File: config.mk
export PLATFORM = ihp-sg13g2
export DESIGN_NAME = sysid_read_arbiter_flat
export DESIGN_NICKNAME = d
export VERILOG_FILES = /design/src/rtl/sysid_read_arbiter_if.sv /design/src/rtl/sysid_read_arbiter.sv /design/src/flat_wrapper.sv
export SDC_FILE = /design/constraint.sdc
export NUM_CORES = 1
export LEC_CHECK = 0
export BUFFER_PORTS_ARGS = -buffer_cell sg13g2_buf_2
export CORE_MARGIN = 20
export CORE_UTILIZATION = 40
export DETAILED_ROUTE_END_ITERATION = 8
export PLACE_DENSITY = 0.69
export SLEW_MARGIN = 15
export SYNTH_ARGS = -nofsm -noshare
export SYNTH_HDL_FRONTEND = slang
export SYNTH_SLANG_ARGS = --single-unit
File: constraint.sdc
create_clock -name clock -period 3 [get_ports clock]
set_clock_uncertainty 0.05 [all_clocks]
set_input_delay 0.9 -clock clock [delete_from_list [all_inputs] [get_ports clock]]
set_output_delay 0.9 -clock clock [all_outputs]
set_load 0.1 [all_outputs]
File: src/rtl/sysid_read_arbiter_if.sv
// Avalon-MM read-only master port used by each requester of the system-ID slave.
// The arbiter sees the slave side, the requesting master sees the master side.
interface sysid_read_arbiter_if;
    logic        read;
    logic        address;
    logic        waitrequest;
    logic [31:0] readdata;
    logic        readdatavalid;

    modport master (
        output read,
        output address,
        input  waitrequest,
        input  readdata,
        input  readdatavalid
    );

    modport slave (
        input  read,
        input  address,
        output waitrequest,
        output readdata,
        output readdatavalid
    );
endinterface

File: src/rtl/sysid_read_arbiter.sv
// Round-robin read arbiter sharing the combinational sysid control slave between two
// Avalon-MM masters; holds sid_address for ACCESS_CYCLES before capturing the data.
//
// state     | meaning
// ----------+---------------------------------------------------------------
// ST_IDLE   | no read in progress; one granted request may be accepted
// ST_ACCESS | sid_address driven, counting down settle cycles to capture
module sysid_read_arbiter #(
    parameter int ACCESS_CYCLES = 1
) (
    input  logic                 clock,
    input  logic                 reset,
    sysid_read_arbiter_if.slave  m0,
    sysid_read_arbiter_if.slave  m1,
    output logic                 sid_address,
    input  logic [31:0]          sid_readdata,
    output logic                 busy
);

    typedef enum logic {
        ST_IDLE   = 1'b0,
        ST_ACCESS = 1'b1
    } state_t;

    // Counter reloads with one less than the settle time so that terminal count
    // lands on the last ACCESS cycle.
    localparam logic [3:0] CNT_LOAD = 4'(ACCESS_CYCLES - 1);

    state_t     state;
    state_t     state_nxt;
    logic       rr_ptr;
    logic       owner;
    logic [3:0] cnt;
    logic       grant_valid;
    logic       grant_id;
    logic       accept;
    logic       cnt_done;

    always_comb begin
        grant_valid = 1'b0;
        grant_id    = 1'b0;
        if (m0.read && m1.read) begin
            grant_valid = 1'b1;
            grant_id    = rr_ptr;
        end else if (m0.read) begin
            grant_valid = 1'b1;
            grant_id    = 1'b0;
        end else if (m1.read) begin
            grant_valid = 1'b1;
            grant_id    = 1'b1;
        end
    end

    assign cnt_done = (cnt == 4'd0);
    assign accept   = (state == ST_IDLE) && grant_valid && !reset;

    // Waitrequest is combinational so a read can be accepted in the cycle it rises.
    assign m0.waitrequest = !(accept && (grant_id == 1'b0));
    assign m1.waitrequest = !(accept && (grant_id == 1'b1));
    assign busy           = (state == ST_ACCESS);

    always_comb begin
        state_nxt = state;
        case (state)
            ST_IDLE: begin
                if (accept) state_nxt = ST_ACCESS;
            end
            ST_ACCESS: begin
                if (cnt_done) state_nxt = ST_IDLE;
            end
            default: state_nxt = ST_IDLE;
        endcase
    end

    always_ff @(posedge clock or posedge reset) begin
        if (reset) begin
            state       <= ST_IDLE;
            rr_ptr      <= 1'b0;
            owner       <= 1'b0;
            cnt         <= 4'd0;
            sid_address <= 1'b0;
        end else begin
            state <= state_nxt;
            if (accept) begin
                sid_address <= grant_id ? m1.address : m0.address;
                owner       <= grant_id;
                cnt         <= CNT_LOAD;
                rr_ptr      <= ~grant_id;
            end else if ((state == ST_ACCESS) && !cnt_done) begin
                cnt <= cnt - 4'd1;
            end
        end
    end

    // Read data returns only to the owner; the other master's outputs are untouched.
    always_ff @(posedge clock or posedge reset) begin
        if (reset) begin
            m0.readdata      <= 32'd0;
            m0.readdatavalid <= 1'b0;
            m1.readdata      <= 32'd0;
            m1.readdatavalid <= 1'b0;
        end else begin
            m0.readdatavalid <= 1'b0;
            m1.readdatavalid <= 1'b0;
            if ((state == ST_ACCESS) && cnt_done) begin
                if (owner) begin
                    m1.readdata      <= sid_readdata;
                    m1.readdatavalid <= 1'b1;
                end else begin
                    m0.readdata      <= sid_readdata;
                    m0.readdatavalid <= 1'b1;
                end
            end
        end
    end

endmodule

File: src/flat_wrapper.sv
// flat-port wrapper written by rule: the top's interface ports become plain ports
module sysid_read_arbiter_flat 
#(
    parameter int ACCESS_CYCLES = 1
)
  (clock, reset, sid_address, sid_readdata, busy, m0_read, m0_address, m0_waitrequest, m0_readdata, m0_readdatavalid, m1_read, m1_address, m1_waitrequest, m1_readdata, m1_readdatavalid);
  sysid_read_arbiter_if m0_i ();
  sysid_read_arbiter_if m1_i ();
  input  logic clock;
  input  logic reset;
  output logic sid_address;
  input  logic [31:0] sid_readdata;
  output logic busy;
  input wire logic [$bits(m0_i.read)-1:0] m0_read;
  input wire logic [$bits(m0_i.address)-1:0] m0_address;
  output wire logic [$bits(m0_i.waitrequest)-1:0] m0_waitrequest;
  output wire logic [$bits(m0_i.readdata)-1:0] m0_readdata;
  output wire logic [$bits(m0_i.readdatavalid)-1:0] m0_readdatavalid;
  input wire logic [$bits(m1_i.read)-1:0] m1_read;
  input wire logic [$bits(m1_i.address)-1:0] m1_address;
  output wire logic [$bits(m1_i.waitrequest)-1:0] m1_waitrequest;
  output wire logic [$bits(m1_i.readdata)-1:0] m1_readdata;
  output wire logic [$bits(m1_i.readdatavalid)-1:0] m1_readdatavalid;
  assign m0_i.read = m0_read;
  assign m0_i.address = m0_address;
  assign m0_waitrequest = m0_i.waitrequest;
  assign m0_readdata = m0_i.readdata;
  assign m0_readdatavalid = m0_i.readdatavalid;
  assign m1_i.read = m1_read;
  assign m1_i.address = m1_address;
  assign m1_waitrequest = m1_i.waitrequest;
  assign m1_readdata = m1_i.readdata;
  assign m1_readdatavalid = m1_i.readdatavalid;
  sysid_read_arbiter #(.ACCESS_CYCLES(ACCESS_CYCLES)) u_core (.clock(clock), .reset(reset), .m0(m0_i), .m1(m1_i), .sid_address(sid_address), .sid_readdata(sid_readdata), .busy(busy));
endmodule
# Word level (Yosys, flattened, before mapping)
# Index checks and enable logic that the tools add are counted.
# word_totals
ff_bits,74
in_bits,38
out_inout_bits,70
# op_classes
addsub,1
muxes,15
bitwise_logic,3
n_reduce_logical,15
# ops
op,n
$mux W1,12
$mux W4,2
$logic_and A1 B1 Y1,7
$logic_not A1 Y1,4
$logic_not A4 Y1,1
$reduce_and A2 Y1,2
$sub A4 B1 Y4 const B,1
$not A1 Y1,3
$pmux W1 S2,1
$reduce_bool A2 Y1,1

# Logic depth before layout (Yosys ltp)
# Gate-level depths: netlist of run 1.
# depth
word_depth,7
ltp_mapped,5
mapped_depth_nobuf,3

# Worst setup path before layout of run 1
# No wires, ideal clock.
# synth_timing
path_kind,input to output
start,input port reset
end,output port m0_waitrequest
arrival_time_ns,1.724
required_ns,2.050
path_slack_ns,0.326
cell_stages,2
cell_sequence,nor2_1 > nand3_1
# synth_between
elab_chain_cells,4
# synth_lines
item,line,source
from (decl),flat_wrapper.sv:10,input logic reset;
$logic_not A1 Y1,sysid_read_arbiter.sv:55,assign accept = (state == ST_IDLE) && grant_valid && !reset;
$logic_and A1 B1 Y1,sysid_read_arbiter.sv:55,
$logic_and A1 B1 Y1,sysid_read_arbiter.sv:58,assign m0.waitrequest = !(accept && (grant_id == 1'b0));
$logic_not A1 Y1,sysid_read_arbiter.sv:58,
to (decl),flat_wrapper.sv:16,output wire logic [$bits(m0_i.waitrequest)-1:0] m0_waitrequest;
# Every way passes these cells.

# Worst setup path after layout of run 1
# Same ends and word-level chain as after synthesis.

==> reports/qor.yml, run 1 <==
run_status:
  status: "finished with violations"
  violations: "fanout limit"
place:
  io_buffers: 107
  dp_hpwl_um: 7930
  place.gp.congestion: 0.538
critical_path:
  cp-end-kind: "output port"
  critPathSlowestCell: "buf_2"
  cp_top_family: "buffers and inverters"
  crit_chain: "buf_2 -> nor2_1 -> nand3_1 -> buf_2"
  cp-start-kind: "input pin"
  max_stage_delay_ns: 0.22
  critPathMostFrequentCell: "buf_2"
  required_ns: 2.05
  cp.depth: 4
  critPathBufInv: 2
  crit_type: "in -> out"
  critPathArrivalTime_ns: 1.46
  r2r_cells: 5
  crit_fanout: 4
route:
  viasPerCell: 5.54
  drc_errors: 0
  ant_nets: 0
  wl_per_cell_um: 29.7
  num_vias: 1868
  drt_pass1_iterations: 4
  wl_um: 10000
  drt_iter0_markers: 78
synthesis:
  yosys_warnings: 1
  ys.flop_type: "dfrbpq_1"
  synth-seq-cells: 74
  synth.avg_cell_area_sq_um: 28.2
  syn_inst: 189
  synth_top_cells_by_area: "dfrbpq_1 (68%), mux2_1 (22%), buf_8 (2.7%), o21ai_1 (1.2%), nand3_1 (1.0%)"
  synth_top_cell_area_share: 0.680
  yosysMostFrequentCell: "dfrbpq_1"
  synth.largest_area_cell: "dfrbpq_1"
  ys_seq_area_frac: 0.680
  synthTopCellsByCount: "dfrbpq_1 (74), mux2_1 (64), inv_1 (7), o21ai_1 (7)"
  ys_types: 17
  synthesis.nets: 227
  synth_area_sq_um: 5330
global_route:
  grt_usage: 0.0594
  grt_first_pass_wirelength_um: 15200
  grt-ovfl-total: 0
  antenna_found_initial: 0
  grt_pass1_vias: 2185
  grt_max_degree: 17
floorplanning:
  std_cell_rows: 29
  die_h_um: 155
  start_util: 0.422
  die_x_um: 155
  pin_count: 108
  coreArea_sq_um: 12600
  tapcell.inserted: 0
  dieArea_sq_um: 24200
clock_network:
  clkLatencyLatePin_ns: 0.33
  cts_tree: "built"
  clk_path_buf_depth: 2
  root_buffer: "buf_4"
  cts.sinks: 74
  postCtsSetupRepairBufs: 0
  cts_buffers: 17
  cts_resized: 0
  clk_pin_slew_ns: 0.03
  ctsHtreeMaxLevel: 4
  cts_hold_buf: 0
timing:
  clock.fmax_mhz: 415
  worst_pin_slew_ns: 0.616
  slew_headroom: 0.754
  period_share: 0.803
  drv_fanout: 1
  hold_violations: 0
  setup_viol_count_final: 0
  slew_violations: 0
  rsz0062_at_grt: "false"
  finalSetupTns_ns: 0
  period_minus_slack_ns: 2.41
final_layout:
  fin_util: 0.534
  area_delta_synth_final_pct: 26.6
  layout-drive-gt1-share: 0.377
  fin_nets: 371
  n_antenna_cell: 0
pwr:
  power_density_nw_per_um2: 670
  p_leak_nw: 420
  ir_worst_vdd_uv: 5650
  finalPower_mw: 4.52
worst_hold_path:
  min_path_cells: 1
  min_path_type: "reg -> reg"
flow_run:
  maxCapViolCount: 0
==> cells by family (layout without fill, tap and decap cells) <==
logic type,after synthesis,after routing,synth area share
and+or+nand+nor,27,27,0.0473
AOI/OAI and AO/OA,9,9,0.0153
buffers and inverters,15,163,0.0392
muxes,64,64,0.218
DFF,74,74,0.680
==> layer usage <==
layer	track usage	wire [um]	up-vias	share of wire
Metal1	-	-	1019	-
Metal2	0.140	5190	849	0.52
Metal3	0.102	4810	0	0.48
Metal4	0	0	0	0
Metal5	0	0	-	0
==> cell usage in the layout, fill, tap and decap left out, types with 2 or more instances in the layout <==
| master | n |
|---|---|
| nand4_1 | 4 |
| nor2b_1 | 2 |
| buf_2 | 108 |
| o21ai_1 | 7 |
| buf_1 | 25 |
| nand2_1 | 2 |
| nor3_1 | 2 |
| mux2_1 | 64 |
| a21oi_1 | 2 |
| nor2_2 | 2 |
| or2_1 | 4 |
| nand3_1 | 6 |
| buf_8 | 16 |
| nor2_1 | 3 |
| inv_1 | 13 |
| dfrbpq_1 | 74 |
==> sequential cells by signal (all words and copies together) (netlist names) <==
signal                   flops
u_core.busy                  1
u_core.cnt                   4
u_core.m0.readdata          32
u_core.m0.readdatavalid      1
u_core.m1.readdata          32
u_core.m1.readdatavalid      1
u_core.owner                 1
u_core.rr_ptr                1
u_core.sid_address           1
==> worst reg2reg max path: cells and delay by family (launching register included) <==
family                 cells  stage delay, ns
buffers and inverters      2            0.47
and+or+nand+nor            2            0.60
muxes                      1            0.18
DFF                        1            0.21
==> power by group <==
part / switching [mW] / internal [mW]
combinational: 1.49 / 0.404
sequential: 0.125 / 1.84
clock: 0.258 / 0.408
==> final cells by class <==
cell class | instances | area, sq um
clock inverters | 6 | 32.7
clock buffers | 17 | 392
fillers | 670 | 5880
flip-flops and latches | 74 | 3630
inverters | 7 | 38.1
multi-input cells | 100 | 1500
repair buffers | 133 | 1160
==> per-stage QoR <==
step,cells,hold slack [ns],cell area [sq um],setup slack [ns]
floorplan,189,0.234,5330,0.326
global placement,314,0.248,6320,0.599
detailed placement,314,0.259,6320,0.586
CTS,337,0.265,6740,0.584
global route,337,0.279,6740,0.486
finish,337,0.266,6740,0.592
==> final timing paths <==
check | startpoint | to | slack (ns)
min in group asynchronous | reset | u_core.m1.readdata[4] | 0.96
worst min-delay path | u_core.m1.readdata[17] | u_core.m1.readdata[17] | 0.27
worst max register to register | u_core.cnt[0] | u_core.m1.readdata[24] | 1.36
max in group asynchronous | reset | u_core.m1.readdata[17] | 1.58
worst max-delay path | reset | m0_waitrequest | 0.59
worst min register to register | u_core.m1.readdata[17] | u_core.m1.readdata[17] | 0.27
No activity file was read; power rests on OpenSTA's default activity.
==> inputs of run 2 (changes only) <==
--- a/config.mk
+++ b/config.mk
@@ -5,11 +5,12 @@
 export SDC_FILE = /design/constraint.sdc
 export NUM_CORES = 1
 export LEC_CHECK = 0
+export ABC_AREA = 1
 export BUFFER_PORTS_ARGS = -buffer_cell sg13g2_buf_2
 export CORE_MARGIN = 20
 export CORE_UTILIZATION = 40
 export DETAILED_ROUTE_END_ITERATION = 8
-export PLACE_DENSITY = 0.69
+export PLACE_DENSITY = 0.7
 export SLEW_MARGIN = 15
 export SYNTH_ARGS = -nofsm -noshare
 export SYNTH_HDL_FRONTEND = slang
==> constraint.sdc (replaced) <==
create_clock -name clock -period 1.9 [get_ports clock]
set_clock_uncertainty 0.05 [all_clocks]
set_input_delay 0.57 -clock clock [delete_from_list [all_inputs] [get_ports clock]]
set_output_delay 0.57 -clock clock [all_outputs]
set_load 0.1 [all_outputs]
==> reports/qor.yml, run 2 <==
floorplanning:
  die_x_um: 162
  dieArea_sq_um: 26200
  die_h_um: 162
  pin_count: 108
  start_util: 0.418
  tapcell.inserted: 0
  std_cell_rows: 31
  coreArea_sq_um: 14200
route:
  drt_iter0_markers: 93
  drt_pass1_iterations: 5
  wl_um: 12400
  drc_errors: 0
  num_vias: 2715
  wl_per_cell_um: 25.2
  ant_nets: 0
  viasPerCell: 5.52
final_layout:
  n_antenna_cell: 0
  top_regs: "u_core.m0.readdata x32, u_core.m1.readdata x32, u_core.cnt x4"
  fillers: 845
  multiInputGateArea_sq_um: 1830
  fin_nets: 526
  seq_area_sq_um: 3630
  layout_commonest_cell: "nand2_1"
  layout-drive-gt1-share: 0.280
  fin_util: 0.513
  fin_area_sq_um: 7300
  layout_common_cells: "nand2_1 (138), buf_2 (111), dfrbpq_1 (74)"
  area_delta_synth_final_pct: 22.7
synthesis:
  synth_comb_area_leader: "simple AND/OR/NAND/NOR gates"
  synth.largest_area_cell: "dfrbpq_1"
  synthTopCellsByCount: "nand2_1 (139), dfrbpq_1 (74), nand3_1 (70)"
  synth_area_sq_um: 5950
  yosys_warnings: 1
  ys_types: 17
  synth_compound_area_frac: 0.0107
  synthesis.nets: 373
  synth_mux_area_frac: 0
  syn_inst: 335
  synth_top_cells_by_area: "dfrbpq_1 (61%), nand2_1 (17%), nand3_1 (11%), buf_16 (4.6%), buf_2 (2.1%)"
  synthSimpleGateAreaFrac: 0.294
  ys_seq_area_frac: 0.609
  yosysMostFrequentCell: "nand2_1"
  synth_top_cell_area_share: 0.609
  synth-seq-cells: 74
  ys.flop_type: "dfrbpq_1"
  synth.avg_cell_area_sq_um: 17.8
  synth_xor_area_frac: 0.00244
critical_path:
  max_stage_delay_ns: 0.20
  worst-r2r-setup-slack_ns: 0.61
  crit_type: "in -> out"
  required_ns: 1.28
  crit_chain: "buf_2 -> nor2_1 -> inv_1 -> nor2_2 -> nand2_2 -> buf_2"
  r2r_cells: 7
  cp_top_family: "buffers and inverters"
  critPathMostFrequentCell: "buf_2"
  crit_fanout: 3
  cp-end-kind: "output port"
  cp-start-kind: "input pin"
  critPathBufInv: 3
  critPathSlowestCell: "buf_2"
  rr_startpoint: "u_core.cnt[0]"
  r2r_end: "u_core.m0.readdata[27]"
  critPathArrivalTime_ns: 1.13
timing:
  drv_fanout: 1
  period_minus_slack_ns: 1.75
  period_share: 0.922
  slew_violations: 0
  setup_viol_count_final: 0
  clock.fmax_mhz: 571
  slew_headroom: 0.847
  finalSetupTns_ns: 0
  worst_pin_slew_ns: 0.383
  rsz0062_at_grt: "false"
  hold_violations: 0
place:
  dp_hpwl_um: 9990
  place.gp.congestion: 0.533
  io_buffers: 107
  post_dp_cell_area_sq_um: 6880
worst_hold_path:
  min_path_type: "reg -> reg"
  min_path_cells: 2
  min-delay-start: "u_core.m1.readdata[23]"
  min_to: "u_core.m1.readdata[23]"
run_status:
  status: "finished with violations"
  violations: "fanout limit"
global_route:
  grt_usage: 0.0671
  grt_pass1_vias: 2900
  grt-ovfl-total: 0
  grt_first_pass_wirelength_um: 19500
  antenna_found_initial: 0
  grt_max_degree: 17
clock_network:
  postCtsSetupRepairBufs: 0
  cts_hold_buf: 0
  cts_tree: "built"
  cts.sinks: 74
  root_buffer: "buf_4"
  clk_path_buf_depth: 2
  clkLatencyLatePin_ns: 0.33
  ctsHtreeMaxLevel: 4
  cts_resized: 0
  clk_pin_slew_ns: 0.03
  cts_buffers: 17
pwr:
  finalPower_mw: 8.43
  p_leak_nw: 473
  ir_worst_vdd_uv: 18200
  power_density_nw_per_um2: 1150
flow_run:
  maxCapViolCount: 0
-- run 2: cell type report --
cell class,instances,share of cell area
clock buffer,17,0.0537
clock inverter,6,0.00447
inverter,11,0.00870
multi-input combinational,228,0.251
sequential,74,0.496
timing repair buffer,156,0.186
-- run 2: cells by family (layout without fill, tap and decap cells) --
group / after synthesis / in the layout
AOI/OAI and AO/OA: 7 / 7
xor gates and xnor gates: 1 / 1
buffers and inverters: 33 / 190
DFF: 74 / 74
and+or+nand+nor: 220 / 220
-- run 2: report_power, final --
part | internal (mW) | switching [mW]
registers | 3.15 | 0.266
logic | 0.753 | 3.20
clock network | 0.643 | 0.412
-- run 2: worst max-delay path by stage --
stage	cells past startpoint	to	from	slack (ns)
finish	6	m0_waitrequest	reset	0.15
global route	5	m0_waitrequest	u_core.busy	0.06
CTS	6	m0_waitrequest	reset	0.15
detailed placement	6	m0_waitrequest	reset	0.16
global placement	6	m0_waitrequest	reset	0.18
floorplan	2	m1_waitrequest	reset	0.12
-- run 2: per-stage QoR --
stage | worst slack, ns | hold WS (ns) | instances
detailed placement | 0.155 | 0.228 | 469
global placement | 0.180 | 0.224 | 469
global route | 0.0614 | 0.251 | 492
floorplan | 0.125 | 0.216 | 335
CTS | 0.154 | 0.239 | 492
finish | 0.149 | 0.236 | 492
-- run 2: metal layers --
metal	wire (um)	GRT usage
Metal5	0	0
Metal4	125	0
Metal3	5680	0.107
Metal2	6590	0.168
-- run 2: tightest hold or removal path, cell delays in order (launching register included) --
cell and delay [ns]:
dfrbpq_1 0.18, nand2_1 0.04, nand2_1 0.04
==> inputs of run 3 (changes only) <==
--- a/config.mk
+++ b/config.mk
@@ -10,7 +10,7 @@
 export CORE_MARGIN = 20
 export CORE_UTILIZATION = 40
 export DETAILED_ROUTE_END_ITERATION = 8
-export PLACE_DENSITY = 0.7
+export PLACE_DENSITY = 0.78
 export SLEW_MARGIN = 15
 export SYNTH_ARGS = -nofsm -noshare
 export SYNTH_HDL_FRONTEND = slang
==> reports/qor.yml, run 3 (synthesis results as in run 2) <==
floorplanning:
  coreArea_sq_um: 14200
  dieArea_sq_um: 26200
  start_util: 0.418
  tapcell.inserted: 0
  pin_count: 108
  die_h_um: 162
  std_cell_rows: 31
  die_x_um: 162
route:
  num_vias: 2714
  drt_iter0_markers: 117
  ant_nets: 0
  wl_per_cell_um: 25.8
  wl_metal3_um: 5390
  wl_um: 12600
  drc_errors: 0
  wl_metal2_um: 6990
  viasPerCell: 5.56
  routed-wl-metal4_um: 199
  drt_pass1_iterations: 4
critical_path:
  worst-r2r-setup-slack_ns: 0.52
  critPathArrivalTime_ns: 1.13
  r2r_end: "u_core.m1.readdata[0]"
  cp-start-kind: "input pin"
  crit_type: "in -> out"
  crit_fanout: 3
  r2r_cells: 6
  cp-end-kind: "output port"
  rr_startpoint: "u_core.cnt[0]"
  required_ns: 1.28
clock_network:
  cts_buffers: 17
  cts_tree: "built"
  cts_resized: 0
  root_buffer: "buf_4"
  postCtsSetupRepairBufs: 0
  cts_hold_buf: 0
  ctsHtreeMaxLevel: 4
  clkLatencyLatePin_ns: 0.33
  cts.sinks: 74
  clk_pin_slew_ns: 0.03
  clk_path_buf_depth: 2
final_layout:
  layout-drive-gt1-share: 0.279
  layout_common_cells: "nand2_1 (138), buf_2 (109), dfrbpq_1 (74)"
  area_delta_synth_final_pct: 22.0
  n_antenna_cell: 0
  fin_nets: 522
  top_regs: "u_core.m0.readdata x32, u_core.m1.readdata x32, u_core.cnt x4"
  layout_commonest_cell: "nand2_1"
  fillers: 809
worst_hold_path:
  min-delay-start: "u_core.m0.readdata[23]"
  min_path_type: "reg -> reg"
  min_path_cells: 2
  min_to: "u_core.m0.readdata[23]"
global_route:
  grt_max_degree: 17
  grt_first_pass_wirelength_um: 19400
  grt_usage: 0.0671
  busiest_layer: "Metal2"
  grt_use_metal2: 0.177
  use_metal4: 0
  grt_use_metal3: 0.101
  grt-ovfl-total: 0
  grt_pass1_vias: 2830
  antenna_found_initial: 0
place:
  dp_worst_setup_slack_ns: 0.155
  io_buffers: 107
  dp_hpwl_um: 10100
  place.gp.congestion: 0.527
timing:
  drv_fanout: 1
  fin_ws_ns: 0.148
  period_share: 0.922
  clock.fmax_mhz: 571
  worst_pin_slew_ns: 0.400
  whs_ns: 0.235
  period_minus_slack_ns: 1.75
  setup_viol_count_final: 0
  slew_violations: 0
  finalSetupTns_ns: 0
  slew_headroom: 0.841
  hold_violations: 0
  rsz0062_at_grt: "false"
pwr:
  switching_power_mw: 3.89
  pwr-share-comb: 0.469
  pwr-share-clk: 0.125
  power_density_nw_per_um2: 1160
  ir_worst_vdd_uv: 16600
  intPower_mw: 4.54
  p_seq_frac: 0.406
  p_leak_nw: 480
  swShare: 0.461
flow_run:
  maxCapViolCount: 0
run_status:
  violations: "fanout limit"
  status: "finished with violations"
==> run 3: worst max-delay path: stages <==
cell     delay (ns)
buf_2          0.07
nor2_1         0.10
inv_1          0.06
nor2_2         0.07
nand2_2        0.06
buf_2          0.20
==> run 3: layout make-up <==
type                       count  area [sq um]  area share
multi-input combinational    228          1830       0.252
clock inverter                 6          32.7     0.00450
inverter                      11          63.5     0.00875
timing repair buffer         152          1320       0.181
sequential                    74          3630       0.499
clock buffer                  17           392      0.0540
==> run 3: metrics by stage <==
step | util | cell area [sq um] | total power, mW | cells
floorplan | - | 5960 | 6.75 | 335
global placement | 0.480 | 6830 | 7.36 | 464
detailed placement | 0.480 | 6840 | 7.44 | 465
CTS | 0.510 | 7260 | 8.51 | 488
global route | 0.510 | 7260 | 8.81 | 488
finish | 0.510 | 7260 | 8.44 | 488
==> run 3: worst max-delay path by stage <==
stage,from,endpoint,cells past startpoint
floorplan,reset,m1_waitrequest,2
detailed placement,reset,m0_waitrequest,6
global route,u_core.busy,m0_waitrequest,5
global placement,reset,m0_waitrequest,6
finish,reset,m0_waitrequest,6
CTS,reset,m0_waitrequest,6
==> run 3: metal layers <==
layer   vias up  part of all wire
Metal1     1441                 -
Metal2     1220              0.56
Metal3       53              0.43
Metal4        0             0.016
Metal5        -                 0
==> run 3: power by group through the flow <==
stage | clock network (mW) | logic (mW) | registers (mW)
after global routing | 1.14 | 4.18 | 3.48
after floorplan | 0 | 1.04 | 5.70
after detailed placement | 0 | 4.00 | 3.44
after CTS | 1.08 | 4.00 | 3.43
after global placement | 0 | 3.94 | 3.42
final | 1.06 | 3.96 | 3.42
